[src/rtl/alu_cmd_issuer.sv]
// ALU command issuer: accepts commands over valid/ready, drives a registered
// 2-bit-op ALU with a one-cycle enable pulse, captures the result one cycle
// later and returns it over a valid/ready response channel. Optional chaining
// replaces operand A with the previously captured result.
module alu_cmd_issuer #(
  parameter int unsigned WIDTH = 32,
  parameter int unsigned CNT_W = 16
) (
  input  logic             clk,
  input  logic             reset,
  input  logic             cmd_valid,
  output logic             cmd_ready,
  input  logic [1:0]       cmd_op,
  input  logic [WIDTH-1:0] cmd_a,
  input  logic [WIDTH-1:0] cmd_b,
  input  logic             cmd_chain,
  output logic [WIDTH-1:0] alu_a,
  output logic [WIDTH-1:0] alu_b,
  output logic [1:0]       alu_op,
  output logic             alu_en,
  input  logic [WIDTH-1:0] alu_result,
  output logic             rsp_valid,
  input  logic             rsp_ready,
  output logic [WIDTH-1:0] rsp_data,
  output logic [1:0]       rsp_op,
  output logic [CNT_W-1:0] done_cnt
);

  typedef enum logic [1:0] {
    IDLE  = 2'd0,
    ISSUE = 2'd1,
    CAPT  = 2'd2,
    RESP  = 2'd3
  } state_t;

  state_t           state;
  state_t           state_nxt;
  logic [WIDTH-1:0] last_res;
  logic             have_last;
  logic             accept;
  logic             rsp_fire;

  assign cmd_ready = (state == IDLE);
  assign accept    = cmd_valid & cmd_ready;
  assign rsp_fire  = (state == RESP) & rsp_ready;

  // State register
  always_ff @(posedge clk or posedge reset) begin
    if (reset) state <= IDLE;
    else       state <= state_nxt;
  end

  // Next-state decode: fixed four-cycle walk, RESP waits on rsp_ready
  always_comb begin
    state_nxt = state;
    unique case (state)
      IDLE:    if (accept) state_nxt = ISSUE;
      ISSUE:   state_nxt = CAPT;
      CAPT:    state_nxt = RESP;
      RESP:    if (rsp_ready) state_nxt = IDLE;
      default: state_nxt = IDLE;
    endcase
  end

  // ALU drive: operands latched at accept and held until the next accept;
  // alu_en is set on the accept edge so it is high exactly during ISSUE
  always_ff @(posedge clk or posedge reset) begin
    if (reset) begin
      alu_a  <= '0;
      alu_b  <= '0;
      alu_op <= '0;
      alu_en <= 1'b0;
    end else begin
      alu_en <= accept;
      if (accept) begin
        alu_op <= cmd_op;
        alu_b  <= cmd_b;
        alu_a  <= (cmd_chain && have_last) ? last_res : cmd_a;
      end
    end
  end

  // Response path: capture in CAPT, present in RESP, count handshakes
  always_ff @(posedge clk or posedge reset) begin
    if (reset) begin
      rsp_data  <= '0;
      rsp_op    <= '0;
      rsp_valid <= 1'b0;
      last_res  <= '0;
      have_last <= 1'b0;
      done_cnt  <= '0;
    end else begin
      if (state == CAPT) begin
        rsp_data  <= alu_result;
        last_res  <= alu_result;
        rsp_op    <= alu_op;
        have_last <= 1'b1;
        rsp_valid <= 1'b1;
      end
      if (rsp_fire) begin
        rsp_valid <= 1'b0;
        done_cnt  <= done_cnt + 1'b1;
      end
    end
  end

endmodule

[config.mk]
export PLATFORM = asap7
export DESIGN_NAME = alu_cmd_issuer
export DESIGN_NICKNAME = d
export VERILOG_FILES = /design/src/rtl/alu_cmd_issuer.sv
export SDC_FILE = /design/constraint.sdc
export NUM_CORES = 1
export LEC_CHECK = 0
export CAP_MARGIN = 30
export CORE_MARGIN = 1.5
export CORE_UTILIZATION = 60
export CORNER = TC
export CTS_BUF_LIST = BUFx8_ASAP7_75t_R BUFx16f_ASAP7_75t_R
export CTS_CLUSTER_SIZE = 14
export DETAILED_ROUTE_END_ITERATION = 7
export DONT_BUFFER_PORTS = 1
export PLACE_DENSITY = 0.8
export SLEW_MARGIN = 25
export SYNTH_ARGS = -nofsm -noshare
export SYNTH_HDL_FRONTEND = slang
export SYNTH_SLANG_ARGS = --single-unit
[constraint.sdc]
# times in ps, capacitances in fF
create_clock -name clk -period 1035 [get_ports clk]
set_input_delay 207 -clock clk [delete_from_list [all_inputs] [get_ports clk]]
set_output_delay 207 -clock clk [all_outputs]
set_load 2 [all_outputs]
======== After elaboration in Yosys (flattened, before gate mapping) ========
Index checks and enable logic that the tools add are counted.
storage, ports and cells
  register bits ........................... 121
  latch bits .............................. 0
  memory bits (writable) .................. 0
  memory bits (read-only) ................. 0
  output and inout port bits .............. 119
  memories kept ........................... 0
cells by class
  add/sub/neg operators ................... 1
  $mul .................................... 0
  div/mod/pow operators ................... 0
  $lt $le $gt $ge ......................... 0
  equality and inequality tests ........... 5
  shift operators ......................... 0
  multiplexer cells ....................... 6
  bitwise operators ....................... 2
  reduce and logical (&&, ||, !) cells .... 4
operators with widths
  kind                     count
  $mux W32                 1
  $add A16 B1 Y16 const B  1
  $pmux W2 S4              1
  $eq A2 B2 Y1 const B     2
  $mux W2                  2
  $and A1 B1 Y1            2
  $eq A2 B1 Y1 const B     1
  $logic_not A2 Y1         1
  $mux W1                  2
  $ne A2 B1 Y1 const B     1
  $ne A2 B2 Y1 const B     1
  $reduce_and A2 Y1        1
  $reduce_bool A2 Y1       1
  $logic_and A1 B1 Y1      1

======== Logic depth before layout (Yosys ltp) ========
Gate-level depths: netlist (run 1).
  word-level depth ........................ 4
  mapped depth ............................ 7

======== Worst setup path after synthesis (run 1) ========
OpenSTA, ideal clock, no wires.
  kind .................................... input-to-reg
  start ................................... input port rsp_ready
  end ..................................... register done_cnt[12]
  setup time .............................. 26.8 ps
  arrival ................................. 342.8 ps
  required time ........................... 1008.2 ps
  slack ................................... 665.4 ps
  stages on the path ...................... 5
  cell sequence ........................... INVx1 OR3x1 BUFx6f OR5x1 XNOR2x1
between the ends
  cells in the longest elaborated chain, start to end .. 1
RTL lines
  what                  line  source
  from (decl)           23    input logic rsp_ready,
  $and A1 B1 Y1         45    assign rsp_fire = (state == RESP) & rsp_ready;
  to (signal assigned)  102   done_cnt <= done_cnt + 1'b1;
  to (decl)             26    output logic [CNT_W-1:0] done_cnt
No other way between the ends.
A chain may end at the register's enable or synchronous reset.

======== Worst setup path in the final report (run 1) ========
  start ................................... register done_cnt[4]
  end ..................................... output port done_cnt[4]
No word-level cell between the ends.

==> results of run 1 <==
-- cells in the final DEF, fill, tap and decap left out, types with 10 or more instances in the layout --
cell | synthesis | final
AO21x1 | 36 | 36
AOI21x1 | 33 | 33
BUFx16f | 0 | 17
DFFASRHQNx1 | 121 | 121
INVx1 | 156 | 158
OA211x2 | 32 | 32
OA21x2 | 69 | 69
OR2x2 | 38 | 38
OR3x1 | 38 | 38
TIEHIx1 | 1 | 121
XNOR2x2 | 10 | 10
-- registers in the layout (all words and copies together) (netlist names) --
signal     count
state          2
have_last      1
alu_en         1
alu_op         2
alu_b         32
alu_a         32
last_res      32
rsp_valid      1
rsp_op         2
done_cnt      16
-- final cells by class --
| type | count | area (um2) |
|---|---|---|
| Tap cell | 86 | 2.508 |
| Timing Repair Buffer | 10 | 1.487 |
| Fill cell | 679 | 39.69 |
| Multi-Input combinational cell | 281 | 29.04 |
| Clock inverter | 12 | 0.7144 |
| Inverter | 156 | 6.867 |
| Sequential cell | 121 | 45.87 |
| Tie cell | 121 | 5.293 |
| Clock buffer | 20 | 5.832 |
-- layer usage --
layer | global-route usage, % | up-vias
M1 | - | 1971
M6 | 0 | 0
M7 | 0 | -
M2 | 19.69 | 3004
M3 | 17.96 | 573
M5 | 6.623 | 0
M4 | 7.495 | 151
-- worst min-delay path by stage --
stage / start / to / slack, ps / depth (start not counted)
3_5_place_dp: alu_a[25] / alu_a[25] / 58 / 1
5_1_grt: alu_a[25] / alu_a[25] / 59 / 1
2_1_floorplan: alu_a[0] / alu_a[0] / 56 / 1
6_report: alu_a[25] / alu_a[25] / 57 / 1
4_1_cts: alu_a[25] / alu_a[25] / 58 / 1
3_3_place_gp: alu_a[30] / alu_a[30] / 58 / 1
-- stage by stage --
stage | util (%) | cells
floorplan | - | 715
global placement | 65.50 | 769
detailed placement | 65.71 | 771
CTS | 70.48 | 803
global route | 71.09 | 807
finish | 71.09 | 807
-- kinds of logic after synthesis --
kind of cell / Yosys count / share of synthesized area [%]
xor+xnor: 15 / 2.933
compound gates: 171 / 21.17
simple gates: 95 / 10.27
buf+inv: 192 / 11.30
flops: 121 / 54.28
other cells: 1 / 0.05176
-- power by group through the flow --
stage / sequential (mW) / combinational [mW] / clock [mW]
after floorplan: 0.271 / 0.250 / 0
after global placement: 0.277 / 0.265 / 0
after detailed placement: 0.278 / 0.272 / 0
after CTS: 0.276 / 0.273 / 0.185
after global routing: 0.280 / 0.286 / 0.190
final: 0.276 / 0.273 / 0.184
==> summary.md, run 1 <==
| Metric | Value |
|---|---|
| Slew @ Worst Pin | around 230 ps |
| Max incr delay on CP | 95 ps |
| Cells after Synth | 595 |
| Crit path max-delay cell type | DFFASRHQNx1 |
| Vias in the first global route | slightly above 5000 |
| Clock Sinks | 121 |
| DR iter-0 viols | between 150 and 200 |
| Synthesis Warnings | 1 |
| Static Leak | between 60 and 70 nW |
| PwrDens | between 7000 and 8000 nW/um2 |
| Finish-stage setup viols | 0 |
| Wl on M2 | 558 um |
| HPWL Detailed | between 1000 and 1500 um |
| Critical path origin | done_cnt[4] |
| Most frequent cell after synthesis | INVx1 |
| Internal power | 0.4823 mW |
| Flop2flop setup slack | slightly below 700 ps |
| Pre-CTS setup slack | between 600 and 700 ps |
| Area delta synth->final | 15.51% |
| DIE AREA | between 200 and 250 um2 |
| Top-area cell type share of the netlist area | 54.28% |
| CP Capture Point | done_cnt[4] |
| Worst hold slack | 57.43 ps |
| First-pass GRT wire length | between 2000 and 3000 um |
| GRT Util Overall | 10.32% |
| Starting Density | approximately three fifths |
| Sw Pwr | about 0.25 mW |
| Max-Cap Viols | 0 |
| Clock share of power | ~25% |
| F_max | 2373 MHz |
| M4 WL post-DR | between 300 and 400 um |
| Layout cell share with drive strength beyond 1 | 26.77% |
| Post-synthesis sequential area ratio | a little over half |
| Synth Cell Area | roughly 85 um2 |
| Net Sw Frac | approximately 34% |
| Final WS setup | approximately 600 ps |
| Vias after detailed routing | roughly 5700 |
| DIE WIDTH | 14.87 um |
| CP top delay family | flip-flops |
| Overall overflow remaining after global route | 0 |
| CP bufs+invs | 1 |
| Post-CTS Setup Inserts | 0 |
| CTS Hold Bufs | 0 |
| CTS root buf | BUFx8 |
| Max clock buf depth | 2 |
| Slew Limit Fails | 0 |
| DRT Pass-1 Iters | 4 |
| Sequential power share | a little under two fifths |
| Final period util | about two fifths |
| Hold Crit Class | flip-flop to flip-flop |
| Largest net degree at the start of global routing | a little under 70 |
| DRC errors left | 0 |
| Final Hold Fails | 0 |
| Setup CP Type | flip-flop to primary output |
| Top cells by area, synth | DFFASRHQNx1 (54%), OA21x2 (8.3%), INVx1 (8.1%) |
| M3 wire length | 810 um |
| Area after DPL | 90.22 um2 |
| Vias per inst | about 7.1 |
| Worst-skew pair later-pin latency | between 70 and 80 ps |
| CTS tree | built |
| Antenna violation net count after detailed routing | 0 |
| Avg Cell Area, Syn | 0.1420 um2 |
| Synth Register Bits | about 120 |
| Drt total wl | 1915 um |
| Shortest period the worst path allows | 421.5 ps |
| Data required time of the worst path | between 800 and 900 ps |
| Reg2reg path depth | 5 |
| Arr. time, crit path | about 210 ps |
| Reg2Reg Capture Point | alu_a[22] |
| Clock slew at reported path FFs | ~11 ps |
| Core Footprint | between 100 and 150 um2 |
| Ant diodes | 0 |
| RSZ-0062 raised after global routing | false |
| I/O Buffers | 0 |
| Row count | 43 |
| CTS resizes | 0 |
| Synth unique cells | 22 |
| Most frequent cells after synthesis | INVx1 (156), DFFASRHQNx1 (121), OA21x2 (69) |
| Setup TNS | 0 ps |
| Post-synth ARST share | 100.0% |
| Post-synth top area cell | DFFASRHQNx1 |
| Clock skew | around 7.2 ps |
| Die Y | around 15 um |
| Max layer used | M5 |
| Most used DFF post-synth | DFFASRHQNx1 |
| Slew HR | about 28% |
| Startpoint Class | flip-flop |
| GPL Wtd Cong | 0.5776 |
| H-tree depth | 4 |
| Logic gate share of total power | a little under two fifths |
| Critical Path Sink Type | primary output |
| Total power | about 0.73 mW |
| Reg2Reg Launch Point | state[1] |
| CP Depth | 1 |
| Worst vdd ir | roughly 2800 uV |
| Drt wl/cell | around 2.4 um |
| Status | complete, no violations |
| Nets | about 810 |
| Num CTS Buffers | 17 |
| Worst-path fanout max | 12 |
| Final Cell Area | a little under 100 um2 |
| Top-level I/O count | ~220 |
| Critical-path cell list | INVx1 |
Power figures use the tool's default switching activity.
==> run 2: changes to the inputs <==
--- a/config.mk
+++ b/config.mk
@@ -7,7 +7,7 @@
 export LEC_CHECK = 0
 export CAP_MARGIN = 30
 export CORE_MARGIN = 1.5
-export CORE_UTILIZATION = 60
+export CORE_UTILIZATION = 57
 export CORNER = TC
 export CTS_BUF_LIST = BUFx8_ASAP7_75t_R BUFx16f_ASAP7_75t_R
 export CTS_CLUSTER_SIZE = 14
==> constraint.sdc (replaced) <==
# times in ps, capacitances in fF
create_clock -name clk -period 347 [get_ports clk]
set_input_delay 69.4 -clock clk [delete_from_list [all_inputs] [get_ports clk]]
set_output_delay 69.4 -clock clk [all_outputs]
set_load 2 [all_outputs]
==> summary.md, run 2 (synthesized netlist as in run 1, its figures left out) <==
| Metric | Value |
|---|---|
| Reg2Reg Launch Point | state[0] |
| Ant diodes | 0 (unchanged) |
| Clock skew | 6.504 ps (-0.6663 ps) |
| CP top delay family | buffers and inverters |
| Worst vdd ir | 5368 uV (+93%) |
| Layout cell share with drive strength beyond 1 | 33.46% (+6.7 points) |
| Core Footprint | 144.3 um2 (+5.1%) |
| Flop2flop setup slack | 50 ps (-645 ps) |
| DR iter-0 viols | 286 (+48%) |
| GRT Util Overall | 10.50% (+0.18 points) |
| Data required time of the worst path | 402 ps (-426 ps) |
| Largest registers | alu_a: 32 flops, alu_b: 32 flops, last_res: 32 flops |
| Row count | 44 (+2.3%) |
| Static Leak | 71.57 nW (+7.8%) |
| Top-level I/O count | 222 (unchanged) |
| Critical-path cell list | AND2x4, NAND2x2, INVx2, BUFx3, OR2x2, OA21x2 |
| Die Y | 15.18 um (+2.1%) |
| Vias after detailed routing | 6038 (+5.9%) |
| Shortest period the worst path allows | between 200 and 300 ps |
| DIE AREA | 230.3 um2 (+4.2%) |
| Crit path max-delay cell type | DFFASRHQNx1 |
| Vias per inst | 6.861 (-2.8%) |
| Critical path origin | state[0] |
| Antenna violation net count after detailed routing | 0 (unchanged) |
| Most frequent cells in the layout | INVx1 (157), DFFASRHQNx1 (121), TIEHIx1 (121), OA21x2 (69), BUFx2 (67) |
| Num CTS Buffers | 17 (unchanged) |
| DRC errors left | 0 (unchanged) |
| CTS root buf | BUFx8 |
| GPL Wtd Cong | 0.5896 (+2.1%) |
| F_max | ~3400 MHz |
| Setup CP Type | flip-flop to flip-flop |
| CP bufs+invs | 2 (+1) |
| Status | complete, no violations |
| Max-Cap Viols | 0 (unchanged) |
| Clock Sinks | 121 (unchanged) |
| Startpoint Class | flip-flop |
| Worst-skew pair later-pin latency | 78 ps (about the same) |
| Slew HR | 57.63% (+29 points) |
| Clock slew at reported path FFs | 12 ps (about the same) |
| Drt total wl | 2009 um (+4.9%) |
| Starting Density | 58.55% (-3.0 points) |
| Max incr delay on CP | 72 ps (-23 ps) |
| Final Cell Area | 103.0 um2 (+5.5%) |
| First-pass GRT wire length | 3035 um (+5.1%) |
| Final Hold Fails | 0 (unchanged) |
| Largest net degree at the start of global routing | 67 (-1.5%) |
| Arr. time, crit path | 351 ps (+137 ps) |
| Max clock buf depth | 2 (unchanged) |
| Overall overflow remaining after global route | 0 (unchanged) |
| Nets | 883 (+8.9%) |
| Worst-path fanout max | 27 (+15) |
| Drt wl/cell | 2.283 um (-3.8%) |
| H-tree depth | 4 (unchanged) |
| Area delta synth->final | 21.88% |
| Most common cell after layout, fill and taps aside | INVx1 |
| RSZ-0062 raised after global routing | false |
| Post-CTS Setup Inserts | 0 (unchanged) |
| Final period util | around 85% |
| Slew @ Worst Pin | 135.6 ps (-93.97 ps) |
| Critical Path Sink Type | flip-flop |
| Vias in the first global route | 5634 (+9.0%) |
| PwrDens | 21460 nW/um2 (+190%) |
| Hold Crit Class | primary input to async pin |
| CTS tree | built |
| Setup TNS | 0 ps (unchanged) |
| Area after DPL | 90.95 um2 (+0.81%) |
| DRT Pass-1 Iters | 4 (unchanged) |
| I/O Buffers | 0 (unchanged) |
| Slew Limit Fails | 0 (unchanged) |
| HPWL Detailed | 1482 um (+4.7%) |
| Finish-stage setup viols | 0 (unchanged) |
| DIE WIDTH | 15.18 um (+2.1%) |
[run 2: changes by cell type in the layout (fill, tap and decap cells not counted)]
| cell | change |
|---|---|
| BUFx2 | +67 |
| BUFx3 | +6 |
| BUFx12 | -1 |
| BUFx16f | +1 |
| BUFx6f | -1 |
| INVx1 | -1 |
| INVx2 | -1 |
| INVx3 | +1 |
[run 2: repair_timing]
| item | in CTS | in global routing |
|---|---|---|
| gates resized for setup | 0 | 0 |
| hold buffers | 60 | 7 |
| endpoints found under the hold margin | 60 | 7 |
[run 2: report_power, final]
group          leakage, nW  total (mW)  switching (mW)  internal [mW]
registers             22.7       0.826           0.120          0.706
logic                 39.1       0.835           0.451          0.383
clock network         9.78       0.550           0.189          0.361
total                 71.6        2.21           0.760           1.45
[run 2: cell type report]
type                    instances  area [um2]
fillers                       650       41.35
repair buffers                 82       6.838
inverters                     156       6.867
clock buffers                  20       5.832
clock inverters                11      0.6853
tie cells                     121       5.293
multi-input cells             281       29.04
well taps                      88       2.566
flip-flops and latches        121       45.87
[run 2: worst reg2reg max path: cells and delay by family (launching register included)]
| kind | cells | stage delay, ps |
|---|---|---|
| AO/OA/AOI/OAI | 1 | 22 |
| AND/OR/NAND/NOR | 3 | 83 |
| buffers and inverters | 2 | 98 |
| flip-flops | 1 | 72 |
[run 2: per-layer routing]
| layer | up-vias | GRT usage, % | wire (um) |
|---|---|---|---|
| M1 | 2113 | - | - |
| M2 | 3193 | 21.11 | 596 |
| M3 | 590 | 19.61 | 904 |
| M4 | 142 | 5.788 | 330 |
| M5 | 0 | 5.625 | 177 |
| M6 | 0 | 0 | 0 |
| M7 | - | 0 | 0 |
[run 2: final timing paths]
| kind | to | cells past startpoint |
|---|---|---|
| setup / recovery | alu_b[15] | 6 |
| hold / removal | alu_a[28] | 2 |
| setup reg to reg | alu_b[15] | 6 |
| hold reg to reg | alu_a[7] | 1 |
| max in group asynchronous | done_cnt[10] | 2 |
| min in group clk | state[0] | 2 |
[run 2: per-stage QoR]
| step | util (%) | setup slack [ps] | power, mW | cells | hold slack [ps] |
|---|---|---|---|---|---|
| 2_1_floorplan | - | 91.27 | 1.552 | 715 | 56.03 |
| 3_3_place_gp | 63.01 | 56.72 | 1.627 | 780 | 58.03 |
| 3_5_place_dp | 63.01 | 46.79 | 1.646 | 780 | 57.96 |
| 4_1_cts | 70.56 | 45.49 | 2.208 | 871 | 0.1242 |
| 5_1_grt | 71.35 | 41.80 | 2.281 | 880 | 3.518 |
| 6_report | 71.35 | 50.34 | 2.210 | 880 | 2.692 |
==> run 3: changes to the inputs <==
--- a/config.mk
+++ b/config.mk
@@ -13,7 +13,7 @@
 export CTS_CLUSTER_SIZE = 14
 export DETAILED_ROUTE_END_ITERATION = 7
 export DONT_BUFFER_PORTS = 1
-export PLACE_DENSITY = 0.8
+export PLACE_DENSITY = 0.78
 export SLEW_MARGIN = 25
 export SYNTH_ARGS = -nofsm -noshare
 export SYNTH_HDL_FRONTEND = slang
==> summary.md, run 3 (synthesized netlist as in run 1, its figures left out) <==
| Metric | Value |
|---|---|
| Vias after detailed routing | 6017 (-0.35%) |
| Max clock buf depth | 2 (unchanged) |
| Max-Cap Viols | 0 (unchanged) |
| Clock Sinks | 121 (unchanged) |
| RSZ-0062 raised after global routing | false |
| Logic gate share of total power | 37.9% (about the same) |
| Nets | 883 (unchanged) |
| Layout cell share with drive strength beyond 1 | 33.59% (+0.13 points) |
| Top-level I/O count | 222 (unchanged) |
| GRT Util Overall | 10.10% (-0.40 points) |
| Final period util | 82.00% (-3.5 points) |
| Clock skew | 5.559 ps (-0.9452 ps) |
| Num CTS Buffers | 17 (unchanged) |
| Slew HR | 64.04% (+6.4 points) |
| Internal power | 1.439 mW (-0.78%) |
| Final Hold Fails | 0 (unchanged) |
| CTS resizes | 0 (unchanged) |
| DIE AREA | 230.3 um2 (unchanged) |
| DIE WIDTH | 15.18 um (unchanged) |
| Clock share of power | 24.5% (-0.4 points) |
| Most common cell after layout, fill and taps aside | INVx1 |
| FF+latch area | 45.87 um2 (unchanged) |
| Ant diodes | 0 (unchanged) |
| CTS tree | built |
| Row count | 44 (unchanged) |
| Largest registers | alu_a: 32 flops, alu_b: 32 flops, last_res: 32 flops |
| Flop2flop setup slack | 62 ps (+12 ps) |
| Most frequent cells in the layout | INVx1 (156), DFFASRHQNx1 (121), TIEHIx1 (121), OA21x2 (69), BUFx2 (68) |
| First-pass GRT wire length | 2908 um (-4.2%) |
| Overall overflow remaining after global route | 0 (unchanged) |
| Data required time of the worst path | 403 ps (about the same) |
| Static Leak | 71.50 nW (about the same) |
| Clock slew at reported path FFs | 11 ps (about the same) |
| Worst-path fanout max | 26 (-3.7%) |
| Setup CP Type | flip-flop to flip-flop |
| I/O Buffers | 0 (unchanged) |
| DRT Pass-1 Iters | 6 (+2) |
| Net Sw Frac | 34.41% (+0.039 points) |
| F_max | 3515 MHz (+4.3%) |
| H-tree depth | 4 (unchanged) |
| Core Footprint | 144.3 um2 (unchanged) |
| Vias per inst | 6.838 (-0.35%) |
| Arr. time, crit path | 340 ps (-11 ps) |
| Area of the multi-input gates | 29.04 um2 (unchanged) |
| Cells after DPL | 779 (-0.13%) |
| Slew @ Worst Pin | 115.1 ps (-20.49 ps) |
| FILL cells | 700 (+7.7%) |
| PwrDens | 21310 nW/um2 (-0.68%) |
| DR iter-0 viols | 162 (-43%) |
| Post-Layout Cell Count | 880 (unchanged) |
| Drt total wl | 1994 um (-0.75%) |
| CTS root buf | BUFx8 |
| Antenna violation net count after detailed routing | 0 (unchanged) |
| Drt wl/cell | 2.266 um (-0.75%) |
| Starting Density | 58.55% (unchanged) |
| Shortest period the worst path allows | 284.5 ps (-12.13 ps) |
| Setup TNS | 0 ps (unchanged) |
| Reg2reg path depth | 6 (unchanged) |
| Die Y | 15.18 um (unchanged) |
| Sw Pwr | 0.7551 mW (-0.61%) |
| DRC errors left | 0 (unchanged) |
| Startpoint Class | flip-flop |
| Hold path depth | 2 |
| Status | complete, no violations |
| Worst vdd ir | 5492 uV (+2.3%) |
| GPL Wtd Cong | 0.5892 (about the same) |
| Vias in the first global route | 5468 (-2.9%) |
| Worst-skew pair later-pin latency | 76 ps (about the same) |
| Area delta synth->final | 21.82% (about the same) |
| Sequential power share | 37.6% (+0.2 points) |
| Slew Limit Fails | 0 (unchanged) |
| Largest net degree at the start of global routing | 67 (unchanged) |
| Critical Path Sink Type | flip-flop |
| Finish-stage setup viols | 0 (unchanged) |
| Hold Crit Class | primary input to flip-flop |
| HPWL Detailed | 1471 um (-0.71%) |
-- run 3: cell count changes in the layout (fill, tap and decap cells not counted), sizes merged --
| cell | before | now |
|---|---|---|
| INV | 167 | 168 |
| BUF | 102 | 101 |
-- run 3: timing repair --
item	4_1_cts	5_1_grt
hold buffers	36	32
endpoints found under the hold margin	68	32
setup buffers	0	0
-- run 3: layer usage --
layer	routed length [um]	global-route usage, %	vias up	share of wire, %
M7	0	0	-	0
M6	0	0	0	0
M1	-	-	2116	-
M5	154	5.144	2	7.7
M4	329	6.201	149	16
M2	603	20.23	3135	30
M3	907	18.63	615	45
-- run 3: worst max-delay path, stage by stage, from the launching register on --
cell,delay [ps]
DFFASRHQNx1,69
AND2x4,33
NAND2x2,11
INVx2,34
BUFx3,52
OR2x2,31
OA21x2,21
-- run 3: worst paths after layout --
kind,start,end
setup / recovery,state[0],alu_b[22]
hold / removal,cmd_valid,state[0]
setup reg to reg,state[0],alu_b[22]
hold reg to reg,alu_a[16],alu_a[16]
max in group asynchronous,reset,alu_b[6]
min in group asynchronous,reset,alu_b[25]
-- run 3: power by group through the flow --
stage	combinational [mW]	sequential [mW]	clock [mW]
6_report	0.831	0.825	0.538
5_1_grt	0.871	0.837	0.557
4_1_cts	0.821	0.824	0.542
3_5_place_dp	0.812	0.831	0
3_3_place_gp	0.800	0.828	0
2_1_floorplan	0.746	0.806	0
-- run 3: layout make-up --
type	instances	area share, %
multi-input combinational	281	28.21
sequential	121	44.55
clock buffer	19	5.495
timing repair buffer	82	6.741
tap	88	2.493
inverter	156	6.670
tie	121	5.141
clock inverter	12	0.6940
-- run 3: through the flow --
step                util [%]  setup slack (ps)  hold WS, ps  power (mW)  area, um2
floorplan                  -             91.27        56.03       1.552      89.77
global placement       63.03             59.52        57.91       1.627      90.98
detailed placement     63.03             51.44        58.26       1.642      90.98
CTS                    69.26             50.91     0.008445       2.187      99.98
global route           71.32             54.26        11.38       2.265      102.9
finish                 71.32             62.47        13.74       2.194      102.9
